### src/rtl/imem_dmem_arbiter_if.sv
// Core-side and memory-side signals of the shared
// instruction/data memory arbiter.
interface imem_dmem_arbiter_if #(
  parameter int ADDR_W = 16,
  parameter int DATA_W = 16,
  parameter int BE_W   = DATA_W / 8
);

  logic              if_req;
  logic [ADDR_W-1:0] if_addr;
  logic              if_gnt;
  logic [DATA_W-1:0] if_rdata;
  logic              if_rvalid;

  logic              d_req;
  logic              d_we;
  logic              d_lock;
  logic [ADDR_W-1:0] d_addr;
  logic [BE_W-1:0]   d_be;
  logic [DATA_W-1:0] d_wdata;
  logic              d_gnt;
  logic [DATA_W-1:0] d_rdata;
  logic              d_rvalid;

  logic [ADDR_W-1:0] mem_address;
  logic [BE_W-1:0]   mem_byteenable;
  logic              mem_chipselect;
  logic              mem_write;
  logic [DATA_W-1:0] mem_writedata;
  logic              mem_clken;
  logic [DATA_W-1:0] mem_readdata;

  modport slave (
    input  if_req,
    input  if_addr,
    output if_gnt,
    output if_rdata,
    output if_rvalid,
    input  d_req,
    input  d_we,
    input  d_lock,
    input  d_addr,
    input  d_be,
    input  d_wdata,
    output d_gnt,
    output d_rdata,
    output d_rvalid,
    output mem_address,
    output mem_byteenable,
    output mem_chipselect,
    output mem_write,
    output mem_writedata,
    output mem_clken,
    input  mem_readdata
  );

  modport master (
    output if_req,
    output if_addr,
    input  if_gnt,
    input  if_rdata,
    input  if_rvalid,
    output d_req,
    output d_we,
    output d_lock,
    output d_addr,
    output d_be,
    output d_wdata,
    input  d_gnt,
    input  d_rdata,
    input  d_rvalid,
    input  mem_address,
    input  mem_byteenable,
    input  mem_chipselect,
    input  mem_write,
    input  mem_writedata,
    input  mem_clken,
    output mem_readdata
  );

endinterface

### src/rtl/imem_dmem_arbiter.sv
// Round-robin arbiter sharing one single-port memory
// between instruction fetch and a lockable data port.
module imem_dmem_arbiter (
  input  logic                clk,
  input  logic                reset_n,
  input  logic                freeze,
  imem_dmem_arbiter_if.slave  bus
);

  typedef enum logic {
    W_IF,
    W_D
  } win_e;

  typedef enum logic [1:0] {
    TAG_NONE,
    TAG_IF,
    TAG_D
  } tag_e;

  win_e last_q, last_d;
  logic lock_q, lock_d;
  tag_e tag_q, tag_d;

  logic gnt_if;
  logic gnt_d;
  logic d_wr;

  always_ff @(posedge clk or negedge reset_n) begin
    if (!reset_n) begin
      last_q <= W_D;
      lock_q <= 1'b0;
      tag_q  <= TAG_NONE;
    end else begin
      last_q <= last_d;
      lock_q <= lock_d;
      tag_q  <= tag_d;
    end
  end

  always_comb begin
    gnt_if = 1'b0;
    gnt_d  = 1'b0;
    if (reset_n && !freeze) begin
      unique case (1'b1)
        lock_q: begin
          gnt_d = bus.d_req;
        end
        !lock_q && bus.if_req && bus.d_req: begin
          gnt_if = (last_q == W_D);
          gnt_d  = (last_q == W_IF);
        end
        !lock_q && bus.if_req && !bus.d_req: begin
          gnt_if = 1'b1;
        end
        !lock_q && !bus.if_req && bus.d_req: begin
          gnt_d = 1'b1;
        end
        default: begin
        end
      endcase
    end
  end

  always_comb begin
    last_d = last_q;
    lock_d = lock_q;
    tag_d  = TAG_NONE;
    if (gnt_if) begin
      last_d = W_IF;
      lock_d = 1'b0;
      tag_d  = TAG_IF;
    end else if (gnt_d) begin
      last_d = W_D;
      lock_d = bus.d_lock;
      tag_d  = bus.d_we ? TAG_NONE : TAG_D;
    end else if (lock_q && !freeze && !bus.d_lock) begin
      // owner released the lock while idle
      lock_d = 1'b0;
    end
  end

  assign d_wr = gnt_d & bus.d_we;

  always_comb begin
    bus.if_gnt         = gnt_if;
    bus.d_gnt          = gnt_d;
    bus.mem_chipselect = gnt_if | gnt_d;
    bus.mem_write      = d_wr;
    bus.mem_address    = gnt_d ? bus.d_addr
                               : bus.if_addr;
    bus.mem_byteenable = d_wr ? bus.d_be : '1;
    bus.mem_writedata  = bus.d_wdata;
    bus.mem_clken      = 1'b1;
    bus.if_rvalid      = (tag_q == TAG_IF);
    bus.d_rvalid       = (tag_q == TAG_D);
    bus.if_rdata       = bus.mem_readdata;
    bus.d_rdata        = bus.mem_readdata;
  end

endmodule

### src/flat_wrapper.sv
// flat-port wrapper written by rule: the top's interface ports become plain ports
module imem_dmem_arbiter_flat 
  (clk, reset_n, freeze, bus_if_req, bus_if_addr, bus_if_gnt, bus_if_rdata, bus_if_rvalid, bus_d_req, bus_d_we, bus_d_lock, bus_d_addr, bus_d_be, bus_d_wdata, bus_d_gnt, bus_d_rdata, bus_d_rvalid, bus_mem_address, bus_mem_byteenable, bus_mem_chipselect, bus_mem_write, bus_mem_writedata, bus_mem_clken, bus_mem_readdata);
  imem_dmem_arbiter_if #(.ADDR_W(16), .DATA_W(16), .BE_W(2)) bus_i ();
  input  logic clk;
  input  logic reset_n;
  input  logic freeze;
  input wire logic [$bits(bus_i.if_req)-1:0] bus_if_req;
  input wire logic [$bits(bus_i.if_addr)-1:0] bus_if_addr;
  output wire logic [$bits(bus_i.if_gnt)-1:0] bus_if_gnt;
  output wire logic [$bits(bus_i.if_rdata)-1:0] bus_if_rdata;
  output wire logic [$bits(bus_i.if_rvalid)-1:0] bus_if_rvalid;
  input wire logic [$bits(bus_i.d_req)-1:0] bus_d_req;
  input wire logic [$bits(bus_i.d_we)-1:0] bus_d_we;
  input wire logic [$bits(bus_i.d_lock)-1:0] bus_d_lock;
  input wire logic [$bits(bus_i.d_addr)-1:0] bus_d_addr;
  input wire logic [$bits(bus_i.d_be)-1:0] bus_d_be;
  input wire logic [$bits(bus_i.d_wdata)-1:0] bus_d_wdata;
  output wire logic [$bits(bus_i.d_gnt)-1:0] bus_d_gnt;
  output wire logic [$bits(bus_i.d_rdata)-1:0] bus_d_rdata;
  output wire logic [$bits(bus_i.d_rvalid)-1:0] bus_d_rvalid;
  output wire logic [$bits(bus_i.mem_address)-1:0] bus_mem_address;
  output wire logic [$bits(bus_i.mem_byteenable)-1:0] bus_mem_byteenable;
  output wire logic [$bits(bus_i.mem_chipselect)-1:0] bus_mem_chipselect;
  output wire logic [$bits(bus_i.mem_write)-1:0] bus_mem_write;
  output wire logic [$bits(bus_i.mem_writedata)-1:0] bus_mem_writedata;
  output wire logic [$bits(bus_i.mem_clken)-1:0] bus_mem_clken;
  input wire logic [$bits(bus_i.mem_readdata)-1:0] bus_mem_readdata;
  assign bus_i.if_req = bus_if_req;
  assign bus_i.if_addr = bus_if_addr;
  assign bus_if_gnt = bus_i.if_gnt;
  assign bus_if_rdata = bus_i.if_rdata;
  assign bus_if_rvalid = bus_i.if_rvalid;
  assign bus_i.d_req = bus_d_req;
  assign bus_i.d_we = bus_d_we;
  assign bus_i.d_lock = bus_d_lock;
  assign bus_i.d_addr = bus_d_addr;
  assign bus_i.d_be = bus_d_be;
  assign bus_i.d_wdata = bus_d_wdata;
  assign bus_d_gnt = bus_i.d_gnt;
  assign bus_d_rdata = bus_i.d_rdata;
  assign bus_d_rvalid = bus_i.d_rvalid;
  assign bus_mem_address = bus_i.mem_address;
  assign bus_mem_byteenable = bus_i.mem_byteenable;
  assign bus_mem_chipselect = bus_i.mem_chipselect;
  assign bus_mem_write = bus_i.mem_write;
  assign bus_mem_writedata = bus_i.mem_writedata;
  assign bus_mem_clken = bus_i.mem_clken;
  assign bus_i.mem_readdata = bus_mem_readdata;
  imem_dmem_arbiter u_core (.clk(clk), .reset_n(reset_n), .freeze(freeze), .bus(bus_i));
endmodule
### config.mk
export PLATFORM = ihp-sg13g2
export DESIGN_NAME = imem_dmem_arbiter_flat
export DESIGN_NICKNAME = d
export VERILOG_FILES = /design/src/rtl/imem_dmem_arbiter_if.sv /design/src/rtl/imem_dmem_arbiter.sv /design/src/flat_wrapper.sv
export SDC_FILE = /design/constraint.sdc
export NUM_CORES = 1
export LEC_CHECK = 0
export BUFFER_PORTS_ARGS = -buffer_cell sg13g2_buf_2
export CORE_AREA = 22 22 85 88
export DETAILED_ROUTE_END_ITERATION = 16
export DIE_AREA = 0 0 107 110
export HOLD_SLACK_MARGIN = 0.02
export PLACE_DENSITY = 0.92
export SYNTH_ARGS = -nofsm -noshare
export SYNTH_HDL_FRONTEND = slang
export SYNTH_SLANG_ARGS = --single-unit
### constraint.sdc
create_clock -name clk -period 1.6 [get_ports clk]
set_clock_uncertainty 0.2 [all_clocks]
set_input_delay 0.08 -clock clk [delete_from_list [all_inputs] [get_ports clk]]
set_output_delay 0.08 -clock clk [all_outputs]
set_load 0.05 [all_outputs]
### ihp-sg13g2_excerpts/config.mk
# Some lines of ihp-sg13g2/config.mk
# The design's config.mk overrides what is set with ?=.
export DONT_USE_CELLS += \
sg13g2_lgcp_1 \
sg13g2_sighold \
sg13g2_slgcp_1 \
sg13g2_dfrbp_2
export IO_PLACER_V ?= Metal2
export IO_PLACER_H ?= Metal3
export MIN_ROUTING_LAYER    ?= Metal2
export MAX_ROUTING_LAYER    ?= Metal5
### ihp-sg13g2_excerpts/tech.lef
# Some lines of ihp-sg13g2/lef/sg13g2_tech.lef
LAYER Metal2
  TYPE ROUTING ;
  DIRECTION VERTICAL ;
  PITCH 0.48 ;
  WIDTH 0.20 ;
END Metal2
LAYER Metal3
  TYPE ROUTING ;
  DIRECTION HORIZONTAL ;
  PITCH 0.42 ;
  WIDTH 0.20 ;
END Metal3
LAYER Metal4
  TYPE ROUTING ;
  DIRECTION VERTICAL ;
  PITCH 0.48 ;
  WIDTH 0.20 ;
END Metal4
LAYER Metal5
  TYPE ROUTING ;
  DIRECTION HORIZONTAL ;
  PITCH 0.42 ;
  WIDTH 0.20 ;
END Metal5
# Some lines of ihp-sg13g2/lef/sg13g2_stdcell.lef
SITE CoreSite
  CLASS CORE ;
  SIZE 0.48 BY 3.78 ;
END CoreSite
### ihp-sg13g2_excerpts/setRC.tcl
# Some lines of ihp-sg13g2/setRC.tcl
# kohm/um and pF/um, for estimates until the routed wires are extracted.
set_layer_rc -layer Metal2 -resistance 2.53519E-03 -capacitance 1.69121E-04
set_layer_rc -layer Metal3 -resistance 1.54329E-03 -capacitance 1.82832E-04
set_layer_rc -layer Metal4 -resistance 6.31424E-04 -capacitance 1.66454E-04
set_layer_rc -layer Metal5 -resistance 6.84051E-04 -capacitance 8.57431E-05
set_wire_rc -signal -resistance 2.07259E-03 -capacitance 1.73072E-04
set_wire_rc -clock -resistance 2.48603E-03 -capacitance 1.44812E-04
### ihp-sg13g2_excerpts/cells.lib
/* Excerpt of the cell library that the flow read, with its values unchanged. Cells: for some kinds
   of gate, the type with the most total area after synthesis of the first run. It also covers part
   of the worst setup path after layout of the first run. Delay tables are given for some arcs of
   that path, cut to the rows and columns near its slews and loads. The other tables are samples,
   cut to their first index points. Everything else is left out. */
/* ihp-sg13g2/lib/sg13g2_stdcell_typ_1p20V_25C.lib */
library (sg13g2_stdcell_typ_1p20V_25C) {
  delay_model : table_lookup;
  capacitive_load_unit (1,pf);
  leakage_power_unit : "1pW";
  time_unit : "1ns";
  voltage_unit : "1V";
  nom_temperature : 25;
  nom_voltage : 1.2;
  operating_conditions (sg13g2_stdcell_typ_1p20V_25C) {
    process : 1;
    temperature : 25;
    voltage : 1.2;
  }
  power_lut_template (POWER_7x7ds1) {
    variable_1 : input_transition_time;
    variable_2 : total_output_net_capacitance;
  }
  lu_table_template (TIMING_DELAY_7x7ds1) {
    variable_1 : input_net_transition;
    variable_2 : total_output_net_capacitance;
  }
  power_lut_template (passive_POWER_7x1ds1) {
    variable_1 : input_transition_time;
  }
  cell (sg13g2_buf_1) {
    area : 7.2576;
    cell_leakage_power : 110.317;
    pin (X) {
      direction : "output";
      function : "A";
      internal_power () {
        related_pin : "A";
        rise_power (POWER_7x7ds1) {
          index_1 ("0.0186, 0.0966");
          index_2 ("0.001, 0.0234");
          values ( \
            "0.00571442, 0.00612442", \
            "0.00544305, 0.00577911" \
          );
        }
      }
    }
    pin (A) {
      direction : "input";
      capacitance : 0.00226339;
    }
  }
  cell (sg13g2_buf_2) {
    area : 9.072;
    pin (X) {
      direction : "output";
      function : "A";
      timing () {
        related_pin : "A";
        timing_sense : positive_unate;
        timing_type : combinational;
        cell_rise (TIMING_DELAY_7x7ds1) {
          index_1 ("0.0966, 0.174");
          index_2 ("0.0468, 0.078");
          values ( \
            "0.164723, 0.20844", \
            "0.190429, 0.234213" \
          );
        }
      }
    }
    pin (A) {
      direction : "input";
      capacitance : 0.00261926;
    }
  }
  cell (sg13g2_dfrbpq_1) {
    area : 48.9888;
    cell_leakage_power : 510.516;
    pin (Q) {
      direction : "output";
      function : "IQ";
      timing () {
        related_pin : "CLK";
        timing_sense : non_unate;
        timing_type : rising_edge;
        cell_rise (TIMING_DELAY_7x7ds1) {
          index_1 ("0.0186, 0.0966");
          index_2 ("0.001, 0.0234, 0.039");
          values ( \
            "0.156312, 0.221556, 0.264872", \
            "0.193883, 0.259702, 0.303134" \
          );
        }
      }
    }
    pin (CLK) {
      direction : "input";
      capacitance : 0.00276968;
      internal_power () {
        rise_power (passive_POWER_7x1ds1) {
          index_1 ("0.0186, 0.0966, 0.174");
          values ( \
            "0.0110468, 0.0106605, 0.0106869" \
          );
        }
      }
    }
    pin (D) {
      direction : "input";
      capacitance : 0.00141962;
    }
    pin (RESET_B) {
      direction : "input";
      capacitance : 0.00508666;
    }
    ff (IQ,IQN) {
      clear : "RESET_B'";
      clocked_on : "CLK";
      next_state : "D";
    }
  }
  cell (sg13g2_inv_1) {
    area : 5.4432;
    pin (Y) {
      direction : "output";
      function : "!(A)";
      timing () {
        related_pin : "A";
        timing_sense : negative_unate;
        timing_type : combinational;
        cell_rise (TIMING_DELAY_7x7ds1) {
          index_1 ("0.0186, 0.0966, 0.174");
          index_2 ("0.001, 0.0234, 0.039");
          values ( \
            "0.0205647, 0.0848969, 0.128137", \
            "0.0398334, 0.127379, 0.172342", \
            "0.0494593, 0.16103, 0.211237" \
          );
        }
      }
    }
    pin (A) {
      direction : "input";
      capacitance : 0.00286745;
    }
  }
  cell (sg13g2_mux2_2) {
    area : 19.9584;
    cell_leakage_power : 309.292;
    pin (X) {
      direction : "output";
      function : "(!S*A0)+(S*A1)";
    }
    pin (A0) {
      direction : "input";
      capacitance : 0.00277208;
    }
    pin (A1) {
      direction : "input";
      capacitance : 0.00287527;
    }
    pin (S) {
      direction : "input";
      capacitance : 0.00504218;
    }
  }
  cell (sg13g2_nor2b_2) {
    area : 12.7008;
    pin (Y) {
      direction : "output";
      function : "!(A+!B_N)";
      timing () {
        related_pin : "A";
        timing_sense : negative_unate;
        timing_type : combinational;
        cell_fall (TIMING_DELAY_7x7ds1) {
          index_1 ("0.0186, 0.0966");
          index_2 ("0.001, 0.0468");
          values ( \
            "0.0200522, 0.0762119", \
            "0.0392955, 0.122412" \
          );
        }
      }
    }
    pin (A) {
      direction : "input";
      capacitance : 0.00567165;
    }
    pin (B_N) {
      direction : "input";
      capacitance : 0.00268047;
    }
  }
}
**The excerpt's cells in the synthesized netlist of the first run**

Cells by type:

| cell | number | area of all instances (µm²) |
|---|---|---|
| buf_1 | 49 | 355.6 |
| dfrbpq_1 | 4 | 196.0 |
| mux2_2 | 8 | 159.7 |
| inv_1 | 4 | 21.8 |
| nor2b_2 | 1 | 12.7 |
| other types (13) | 27 | 361.0 |
| total | 93 | 1106.7 |

**Slew, load and delay along the final worst setup path of the first run**

Extracted parasitics: loads include the wires, and delays are computed at the effective capacitance, not at the whole load.

- Kind: flip-flop to flip-flop
- Clock arrival at the launching flip-flop: 0.1355 ns

Arc by arc:

| cell | arc | edge in and out | wire delay to the input (ns) | slew at the input (ns) | fanout | load capacitance (pF) | cell delay (ns) |
|---|---|---|---|---|---|---|---|
| dfrbpq_1 | CLK->Q | rise->rise | 0.0000 | 0.0294 | 2 | 0.0142 | 0.1998 |
| nor2b_2 | A->Y | rise->fall | 0.0002 | 0.0661 | 3 | 0.0182 | 0.0589 |
| a21oi_2 | A2->Y | fall->rise | 0.0002 | 0.0441 | 5 | 0.0265 | 0.1359 |
| buf_2 | A->X | rise->rise | 0.0002 | 0.1360 | 8 | 0.0522 | 0.1847 |
| buf_1 | A->X | rise->rise | 0.0003 | 0.1136 | 2 | 0.0098 | 0.1136 |
| a22oi_1 | A2->Y | rise->fall | 0.0001 | 0.0507 | 1 | 0.0032 | 0.0704 |
| dlygate4sd3_1 | A->X | fall->fall | 0.0000 | 0.0527 | 1 | 0.0047 | 0.3906 |
| inv_1 | A->Y | fall->rise | 0.0000 | 0.0415 | 1 | 0.0028 | 0.0319 |

- Arrival: 1.3223 ns
- Data required time: 1.4229 ns
- Path slack: 0.1006 ns

==> flow_metrics.env, run 1 <==
export IMPL_status="completed"
export IMPL_ys_top_cells_by_area="buf_1, dfrbpq_1, mux2_2, mux2_1, buf_8"
export IMPL_wire_per_inst_um=35.3
export IMPL_fillers=256
export IMPL_startpoint_type="flip-flop"
export IMPL_maxSlewViolCount=0
export IMPL_cts_root_buf="buf_2"
export IMPL_cp_arrival_ns=1.32
export IMPL_dr_pass1_iters=3
export IMPL_cap_violations=0
export IMPL_syn2layout_area_growth_pct=76.9
export IMPL_clock_sinks=4
export IMPL_hold_buffers=38
export IMPL_critPathKind="reg2reg"
export IMPL_globalplace_congestion=0.498
export IMPL_hold_class="in2reg"
export IMPL_die_w_um=107
export IMPL_num_tap_cells=0
export IMPL_cp_required_ns=1.42
export IMPL_fin_nets=225
export IMPL_power_density_nw_per_um2=280
export IMPL_track_usage_pct=6.07
export IMPL_die_area_um2=11800
export IMPL_n_antenna_cell=0
export IMPL_via_count=695
export IMPL_synth_common_cells="buf_1, mux2_1, mux2_2"
export IMPL_synth_nets=166
export IMPL_hold_viol=0
export IMPL_rsz0062_at_grt="no"
export IMPL_start_util_pct=27.4
export IMPL_period_share_pct=93.7
export IMPL_grt_pass1_wl_um=6950
export IMPL_place_hpwl_um=3170
export IMPL_route_detailed_drc=0
export IMPL_fin_setup_tns_ns=0
export IMPL_postCtsSetupBuffers=0
export IMPL_peakVddDrop_v=0.00295
export IMPL_rows=17
export IMPL_top_level_ports=146
export IMPL_cts_made_buffers=3
export IMPL_critPathCaptureType="flip-flop"
export IMPL_setup_viol=0
export IMPL_ctsResizeCount=0
export IMPL_power_leakage_nw=148
export IMPL_wl_um=5300
export IMPL_grt_start_max_net_pins=9
export IMPL_synth_ff_type="dfrbpq_1"
export IMPL_yosys_warnings=1
export IMPL_seq_area_frac_synth_pct=17.7
export IMPL_layout_drive_gt1_share_pct=53.3
export IMPL_clock_latency_ns=0.14
export IMPL_final_area_um2=1960
export IMPL_fp_coreArea_um2=4040
export IMPL_fp_dieH_um=110
export IMPL_clk_pin_slew_worst_paths_ns=0.03
export IMPL_grt_pass1_vias=727
export IMPL_min_period_ns=1.50
export IMPL_yosys_register_bits=4
export IMPL_relSlewSlack_pct=82.1
export IMPL_synth_cell_area_um2=1110
export IMPL_path_cells="nor2b_2, a21oi_2, buf_2, buf_1, a22oi_1, dlygate4sd3_1, inv_1"
export IMPL_cts_max_path_buffers=2
export IMPL_overflow=0
export IMPL_cts_tree="done"
export IMPL_syn_inst=93
export IMPL_fmax_mhz=667
export IMPL_antenna_found_initial=0
export IMPL_cp_slowest_cell="dlygate4sd3_1"
export IMPL_worstPathMaxFanout=8
export IMPL_synth_cell_types=18
export IMPL_viasPerCell=4.63
export IMPL_worst_pin_slew_ns=0.449
export IMPL_place_area_um2=1310
export IMPL_syn_avg_cell_area_um2=11.9
export IMPL_slowest_delay_ns=0.39
export IMPL_drv_fanout=0
export IMPL_synth_most_common_cell="buf_1"
export IMPL_synth_top_area_share_pct=32.1
export IMPL_seq_area_um2=196
export IMPL_yosysTopAreaCell="buf_1"
export IMPL_htree_levels=1
export IMPL_drt_iter0_drc=43
export IMPL_ant_nets=0
export IMPL_portBuffers=64
export IMPL_multiInputGateArea_um2=479
==> power breakdown <==
| group | total, mW | switching (mW) | internal (mW) |
|---|---|---|---|
| clock network | 0.0610 | 0.0244 | 0.0365 |
| logic | 0.337 | 0.214 | 0.124 |
| registers | 0.150 | 0.00356 | 0.146 |
| total | 0.548 | 0.242 | 0.307 |
==> kinds of logic after synthesis <==
| logic type | Yosys count | synth area share [%] |
|---|---|---|
| buffers and inverters | 55 | 38.4 |
| AND/OR/NAND/NOR | 11 | 9.51 |
| flip-flops | 4 | 17.7 |
| multiplexers | 16 | 27.5 |
| AO/OA/AOI/OAI | 6 | 6.23 |
| other | 1 | 0.656 |
==> final cells by class <==
type,count,area share (%)
tie cells,1,0.371
repair buffers,105,62.7
multi-input cells,33,24.5
inverters,4,1.11
clock buffers,3,1.39
flip-flops and latches,4,10.0
==> final timing paths <==
kind                                from               to  slack, ns  depth (start not counted)
setup / recovery           u_core.lock_q    u_core.lock_q       0.10                          7
hold / removal                    freeze    u_core.last_q       0.06                          5
setup reg to reg           u_core.lock_q    u_core.lock_q       0.10                          7
hold reg to reg            u_core.last_q    u_core.last_q       0.13                          1
max in group asynchronous        reset_n  u_core.tag_q[1]       0.80                          2
min in group asynchronous        reset_n    u_core.lock_q       0.38                          2
==> per-stage QoR <==
step	total power, mW	util, %	instances	worst slack, ns	hold WS (ns)
floorplan	0.385	-	93	0.461	-0.0672
global placement	0.318	32.4	109	0.377	-0.0398
detailed placement	0.321	32.4	109	0.349	-0.0398
CTS	0.551	48.5	150	0.125	0.0342
global route	0.570	48.5	150	0.0237	0.0610
finish	0.548	48.5	150	0.101	0.0573
==> worst max-delay path, delay by kind of cell (launching register included) <==
| family | cells | cell delay (ns) |
|---|---|---|
| AOI/OAI and AO/OA | 2 | 0.21 |
| buffers and inverters | 4 | 0.71 |
| and+or+nand+nor | 1 | 0.06 |
| DFF | 1 | 0.20 |
==> per-layer routing <==
| metal | vias to the layer above | wire [um] | GRT usage (%) |
|---|---|---|---|
| Metal2 | 317 | 3590 | 18.3 |
| Metal4 | 0 | 18 | 0.0408 |
| Metal3 | 12 | 1690 | 7.23 |
| Metal1 | 366 | - | - |
| Metal5 | - | 0 | 0 |
==> registers in the layout (all words and copies together) (netlist names) <==
register       count
u_core.tag_q       2
u_core.last_q      1
u_core.lock_q      1
==> layout by cell type (no fill, tap or decap), drive strengths merged <==
cell         Yosys  layout
nand2            3       3
a22oi            1       1
nor2b            5       5
inv              4       4
o21ai            1       1
a21oi            2       2
a21o             2       2
or2              2       2
dlygate4sd3      0      38
dfrbpq           4       4
tiehi            1       1
buf             51      70
mux2            16      16
nand3b           1       1
(Power assumes the default switching activity.)
==> inputs of run 2 (changes only) <==
--- a/config.mk
+++ b/config.mk
@@ -10,7 +10,7 @@
 export DETAILED_ROUTE_END_ITERATION = 16
 export DIE_AREA = 0 0 107 110
 export HOLD_SLACK_MARGIN = 0.02
-export PLACE_DENSITY = 0.92
+export PLACE_DENSITY = 0.9
 export SYNTH_ARGS = -nofsm -noshare
 export SYNTH_HDL_FRONTEND = slang
 export SYNTH_SLANG_ARGS = --single-unit
==> flow_metrics.env, run 2 (synthesis gave the netlist of run 1 again) <==
export IMPL_status="completed"
export IMPL_worst_path_dominant_cell_family="buffers and inverters"
export IMPL_grt_pass1_vias=712
export IMPL_fmax_mhz=689
export IMPL_fp_coreArea_um2=4040
export IMPL_grt_start_max_net_pins=9
export IMPL_startpoint_type="flip-flop"
export IMPL_syn2layout_area_growth_pct=76.7
export IMPL_postCtsSetupBuffers=0
export IMPL_setup_viol=0
export IMPL_hold_class="in2reg"
export IMPL_die_w_um=107
export IMPL_hold_viol=0
export IMPL_globalplace_congestion=0.498
export IMPL_fin_cells=150
export IMPL_cts_max_path_buffers=2
export IMPL_layout_common_cells="buf_2, dlygate4sd3_1, mux2_1, mux2_2"
export IMPL_cts_tree="done"
export IMPL_fin_nets=225
export IMPL_slowest_delay_ns=0.39
export IMPL_ant_nets=0
export IMPL_rows=17
export IMPL_dr_pass1_iters=4
export IMPL_relSlewSlack_pct=81.9
export IMPL_maxSlewViolCount=0
export IMPL_top_level_ports=146
export IMPL_power_leakage_nw=150
export IMPL_top_regs="u_core.tag_q: 2 flops, u_core.last_q: 1 flops, u_core.lock_q: 1 flops"
export IMPL_layout_commonest_cell="buf_2"
export IMPL_rsz0062_at_grt="no"
export IMPL_fin_setup_tns_ns=0
export IMPL_period_share_pct=90.8
export IMPL_final_area_um2=1960
export IMPL_via_count=686
export IMPL_route_detailed_drc=0
export IMPL_grt_pass1_wl_um=6970
export IMPL_wire_per_inst_um=36.0
export IMPL_power_density_nw_per_um2=281
export IMPL_num_tap_cells=0
export IMPL_dpl_cell_count=109
export IMPL_worst_pin_slew_ns=0.453
export IMPL_path_cells="nor2b_2, a21oi_2, buf_2, buf_1, a22oi_1, dlygate4sd3_1, inv_1"
export IMPL_critPathCaptureType="flip-flop"
export IMPL_cts_root_buf="buf_2"
export IMPL_overflow=0
export IMPL_die_area_um2=11800
export IMPL_postLayoutCoreUtil_pct=48.4
export IMPL_largest_reg_flops=2
export IMPL_worstPathMaxFanout=8
export IMPL_clock_sinks=4
export IMPL_min_period_ns=1.45
export IMPL_start_util_pct=27.4
export IMPL_n_antenna_cell=0
export IMPL_antenna_found_initial=0
export IMPL_critPathKind="reg2reg"
export IMPL_htree_levels=1
export IMPL_cp_buffers_inverters=4
export IMPL_cp_arrival_ns=1.28
export IMPL_drv_fanout=0
export IMPL_track_usage_pct=6.15
export IMPL_place_hpwl_um=3160
export IMPL_cap_violations=0
export IMPL_clock_latency_ns=0.14
export IMPL_place_area_um2=1310
export IMPL_fp_dieH_um=110
export IMPL_cp_slowest_cell="dlygate4sd3_1"
export IMPL_cp_required_ns=1.43
export IMPL_portBuffers=64
export IMPL_viasPerCell=4.57
export IMPL_clk_pin_slew_worst_paths_ns=0.03
export IMPL_regMostFlops="u_core.tag_q"
export IMPL_wl_um=5410
export IMPL_cts_made_buffers=3
export IMPL_layout_drive_gt1_share_pct=52.7
export IMPL_peakVddDrop_v=0.00186
export IMPL_drt_iter0_drc=29
-- run 2: changes by cell type in the layout (fill, tap and decap cells not counted) --
cell   change
buf_2      -1
buf_1      +1
-- run 2: layout make-up --
type	instances	area (um2)
fill	250	2080
timing repair buffer	105	1220
multi-input combinational	33	479
sequential	4	196
clock buffer	3	27.2
inverter	4	21.8
tie	1	7.26
-- run 2: final timing paths --
check / from / end / slack [ns] / cells after the start
max: u_core.lock_q / u_core.lock_q / 0.15 / 7
min: reset_n / u_core.tag_q[1] / 0.04 / 4
max reg2reg: u_core.lock_q / u_core.lock_q / 0.15 / 7
min reg2reg: u_core.last_q / u_core.last_q / 0.12 / 1
max in group asynchronous: reset_n / u_core.tag_q[1] / 0.78 / 2
min in group asynchronous: reset_n / u_core.last_q / 0.40 / 2
-- run 2: repair_timing --
action | 4_1_cts | 5_1_grt
endpoints found under the hold margin | 56 | 0
resized for setup | 0 | 1
setup endpoints to repair | 0 | 1
hold buffers | 38 | 0
-- run 2: metal layers --
| layer | vias to the layer above | wire (um) | track usage (%) |
|---|---|---|---|
| Metal5 | - | 0 | 0 |
| Metal4 | 0 | 15 | 0.0817 |
| Metal3 | 4 | 1740 | 7.36 |
| Metal2 | 317 | 3650 | 18.4 |
| Metal1 | 365 | - | - |
-- run 2: power breakdown --
part	switching, mW	total, mW	internal (mW)
sequential	0.00311	0.149	0.146
combinational	0.214	0.338	0.123
clock	0.0263	0.0630	0.0366
-- run 2: through the flow --
stage	setup WS [ns]	power (mW)	hold WS [ns]
2_1_floorplan	0.461	0.385	-0.0672
3_3_place_gp	0.307	0.318	-0.0398
3_5_place_dp	0.277	0.321	-0.0398
4_1_cts	0.0724	0.550	0.0377
5_1_grt	0.0766	0.569	0.0505
6_report	0.148	0.550	0.0366
-- run 2: worst min-delay path, cell delays in order --
cell      delay (ns)
buf_2           0.07
nand3b_1        0.05
a21oi_2         0.05
nor2b_1         0.08
==> inputs of run 3 (changes only) <==
--- a/config.mk
+++ b/config.mk
@@ -6,9 +6,9 @@
 export NUM_CORES = 1
 export LEC_CHECK = 0
 export BUFFER_PORTS_ARGS = -buffer_cell sg13g2_buf_2
-export CORE_AREA = 22 22 85 88
+export CORE_AREA = 18 18 81 84
 export DETAILED_ROUTE_END_ITERATION = 16
-export DIE_AREA = 0 0 107 110
+export DIE_AREA = 0 0 99 102
 export HOLD_SLACK_MARGIN = 0.02
 export PLACE_DENSITY = 0.9
 export SYNTH_ARGS = -nofsm -noshare
==> flow_metrics.env, run 3 (synthesis gave the netlist of run 1 again) <==
export IMPL_status="completed"
export IMPL_final_area_um2=1960
export IMPL_startpoint_type="flip-flop"
export IMPL_maxSlewViolCount=0
export IMPL_drt_iter0_drc=24
export IMPL_cp_slowest_cell="dlygate4sd3_1"
export IMPL_clock_sinks=4
export IMPL_start_util_pct=27.6
export IMPL_place_hpwl_um=2750
export IMPL_internal_power_mw=0.306
export IMPL_fmax_mhz=692
export IMPL_fp_dieH_um=102
export IMPL_syn2layout_area_growth_pct=76.7
export IMPL_critPathCaptureType="flip-flop"
export IMPL_path_cells="nor2b_2, a21oi_2, buf_2, buf_1, a22oi_1, dlygate4sd3_1, inv_1"
export IMPL_fin_nets=225
export IMPL_r2r_start="u_core.lock_q"
export IMPL_clock_latency_ns=0.13
export IMPL_drv_fanout=0
export IMPL_p_sw_mw=0.236
export IMPL_power_density_nw_per_um2=277
export IMPL_num_tap_cells=0
export IMPL_viasPerCell=4.38
export IMPL_portBuffers=64
export IMPL_place_area_um2=1310
export IMPL_grt_pass1_vias=708
export IMPL_reg2reg_depth=7
export IMPL_fp_coreArea_um2=4010
export IMPL_ant_nets=0
export IMPL_relSlewSlack_pct=82.8
export IMPL_worstPathMaxFanout=8
export IMPL_globalplace_congestion=0.515
export IMPL_die_area_um2=10100
export IMPL_layout_common_cells="buf_2, dlygate4sd3_1, mux2_1, mux2_2"
export IMPL_hp_start="bus_d_req"
export IMPL_cts_made_buffers=3
export IMPL_die_w_um=99
export IMPL_grt_pass1_wl_um=6040
export IMPL_via_count=657
export IMPL_period_share_pct=90.3
export IMPL_clockPowerShare_pct=10.9
export IMPL_cts_tree="done"
export IMPL_critPathKind="reg2reg"
export IMPL_wire_per_inst_um=30.3
export IMPL_regMostFlops="u_core.tag_q"
export IMPL_comb_power_share_pct=61.4
export IMPL_top_level_ports=146
export IMPL_worst_pin_slew_ns=0.431
export IMPL_setup_viol=0
export IMPL_peakVddDrop_v=0.00139
export IMPL_dr_pass1_iters=4
export IMPL_htree_levels=1
export IMPL_hold_class="in2reg"
export IMPL_layout_drive_gt1_share_pct=52.7
export IMPL_postCtsSetupBuffers=0
export IMPL_top_usage_layer="Metal2"
export IMPL_use_metal4_pct=0
export IMPL_r2r_end="u_core.lock_q"
export IMPL_track_usage_pct=5.72
export IMPL_cts_max_path_buffers=2
export IMPL_route_detailed_drc=0
export IMPL_layout_commonest_cell="buf_2"
export IMPL_hold_viol=0
export IMPL_rsz0062_at_grt="no"
export IMPL_postLayoutCoreUtil_pct=48.8
export IMPL_n_antenna_cell=0
export IMPL_grt_util_metal2_pct=17.5
export IMPL_holdPathEnd="u_core.tag_q[1]"
export IMPL_slowest_delay_ns=0.38
export IMPL_cp_arrival_ns=1.27
export IMPL_antenna_found_initial=0
export IMPL_clk_pin_slew_worst_paths_ns=0.03
export IMPL_globalRoutemetal3Util_pct=6.54
export IMPL_min_period_ns=1.44
export IMPL_hold_ws_ns=0.0282
export IMPL_largest_reg_flops=2
export IMPL_cp_required_ns=1.42
export IMPL_seq_power_share_pct=27.7
export IMPL_swShare_pct=43.5
export IMPL_rows=17
export IMPL_cap_violations=0
export IMPL_r2r_setup_slack_ns=0.16
export IMPL_grt_start_max_net_pins=9
export IMPL_overflow=0
export IMPL_top_regs="u_core.tag_q: 2 flops, u_core.last_q: 1 flops, u_core.lock_q: 1 flops"
export IMPL_cts_root_buf="buf_2"
export IMPL_wl_um=4550
export IMPL_fin_setup_tns_ns=0
export IMPL_whs_path_depth=4
export IMPL_power_leakage_nw=149
[run 3: cell counts in the layout (fill, tap and decap cells not counted)]
Identical to the previous run, type by type.
[run 3: layer usage]
layer | part of all wire, % | routed length [um]
Metal2 | 65 | 2950
Metal3 | 35 | 1570
Metal4 | 0.68 | 31
Metal5 | 0 | 0
[run 3: timing repair]
action                                  in CTS  in global routing
endpoints found under the setup margin       0                  1
hold buffers                                38                  0
hold endpoints to repair                    55                  0
gates resized for setup                      0                  1
[run 3: worst max-delay path: cells and delay by family (launching register included)]
family,cells,cell delay [ns]
simple gates,1,0.05
flops,1,0.20
buf+inv,4,0.70
compound gates,2,0.18
[run 3: power by group through the flow]
stage          clock network (mW)  logic (mW)  registers, mW
6_report                   0.0593       0.333          0.150
2_1_floorplan                   0       0.235          0.150
5_1_grt                    0.0686       0.346          0.151
3_5_place_dp                    0       0.168          0.151
4_1_cts                    0.0608       0.334          0.150
3_3_place_gp                    0       0.166          0.151
[run 3: worst max path at each step]
stage / cells past startpoint / endpoint / slack (ns) / start
6_report: 7 / u_core.lock_q / 0.16 / u_core.lock_q
5_1_grt: 7 / u_core.lock_q / 0.07 / u_core.lock_q
2_1_floorplan: 4 / u_core.last_q / 0.46 / u_core.lock_q
3_5_place_dp: 6 / bus_mem_address[14] / 0.30 / reset_n
4_1_cts: 7 / u_core.lock_q / 0.07 / u_core.lock_q
3_3_place_gp: 6 / bus_mem_address[1] / 0.31 / reset_n
[run 3: per-stage QoR]
step                      cells  power, mW  worst slack, ns
after floorplan              93      0.385            0.461
after global placement      109      0.317            0.312
after detailed placement    109      0.319            0.300
after CTS                   150      0.545           0.0710
after global routing        150      0.566           0.0653
final                       150      0.543            0.156
[run 3: area by class of cell]
| type | count | area [um2] |
|---|---|---|
| multi-input cells | 33 | 479 |
| fillers | 242 | 2050 |
| flip-flops and latches | 4 | 196 |
| repair buffers | 105 | 1220 |
| tie cells | 1 | 7.26 |
| clock buffers | 3 | 27.2 |
| inverters | 4 | 21.8 |
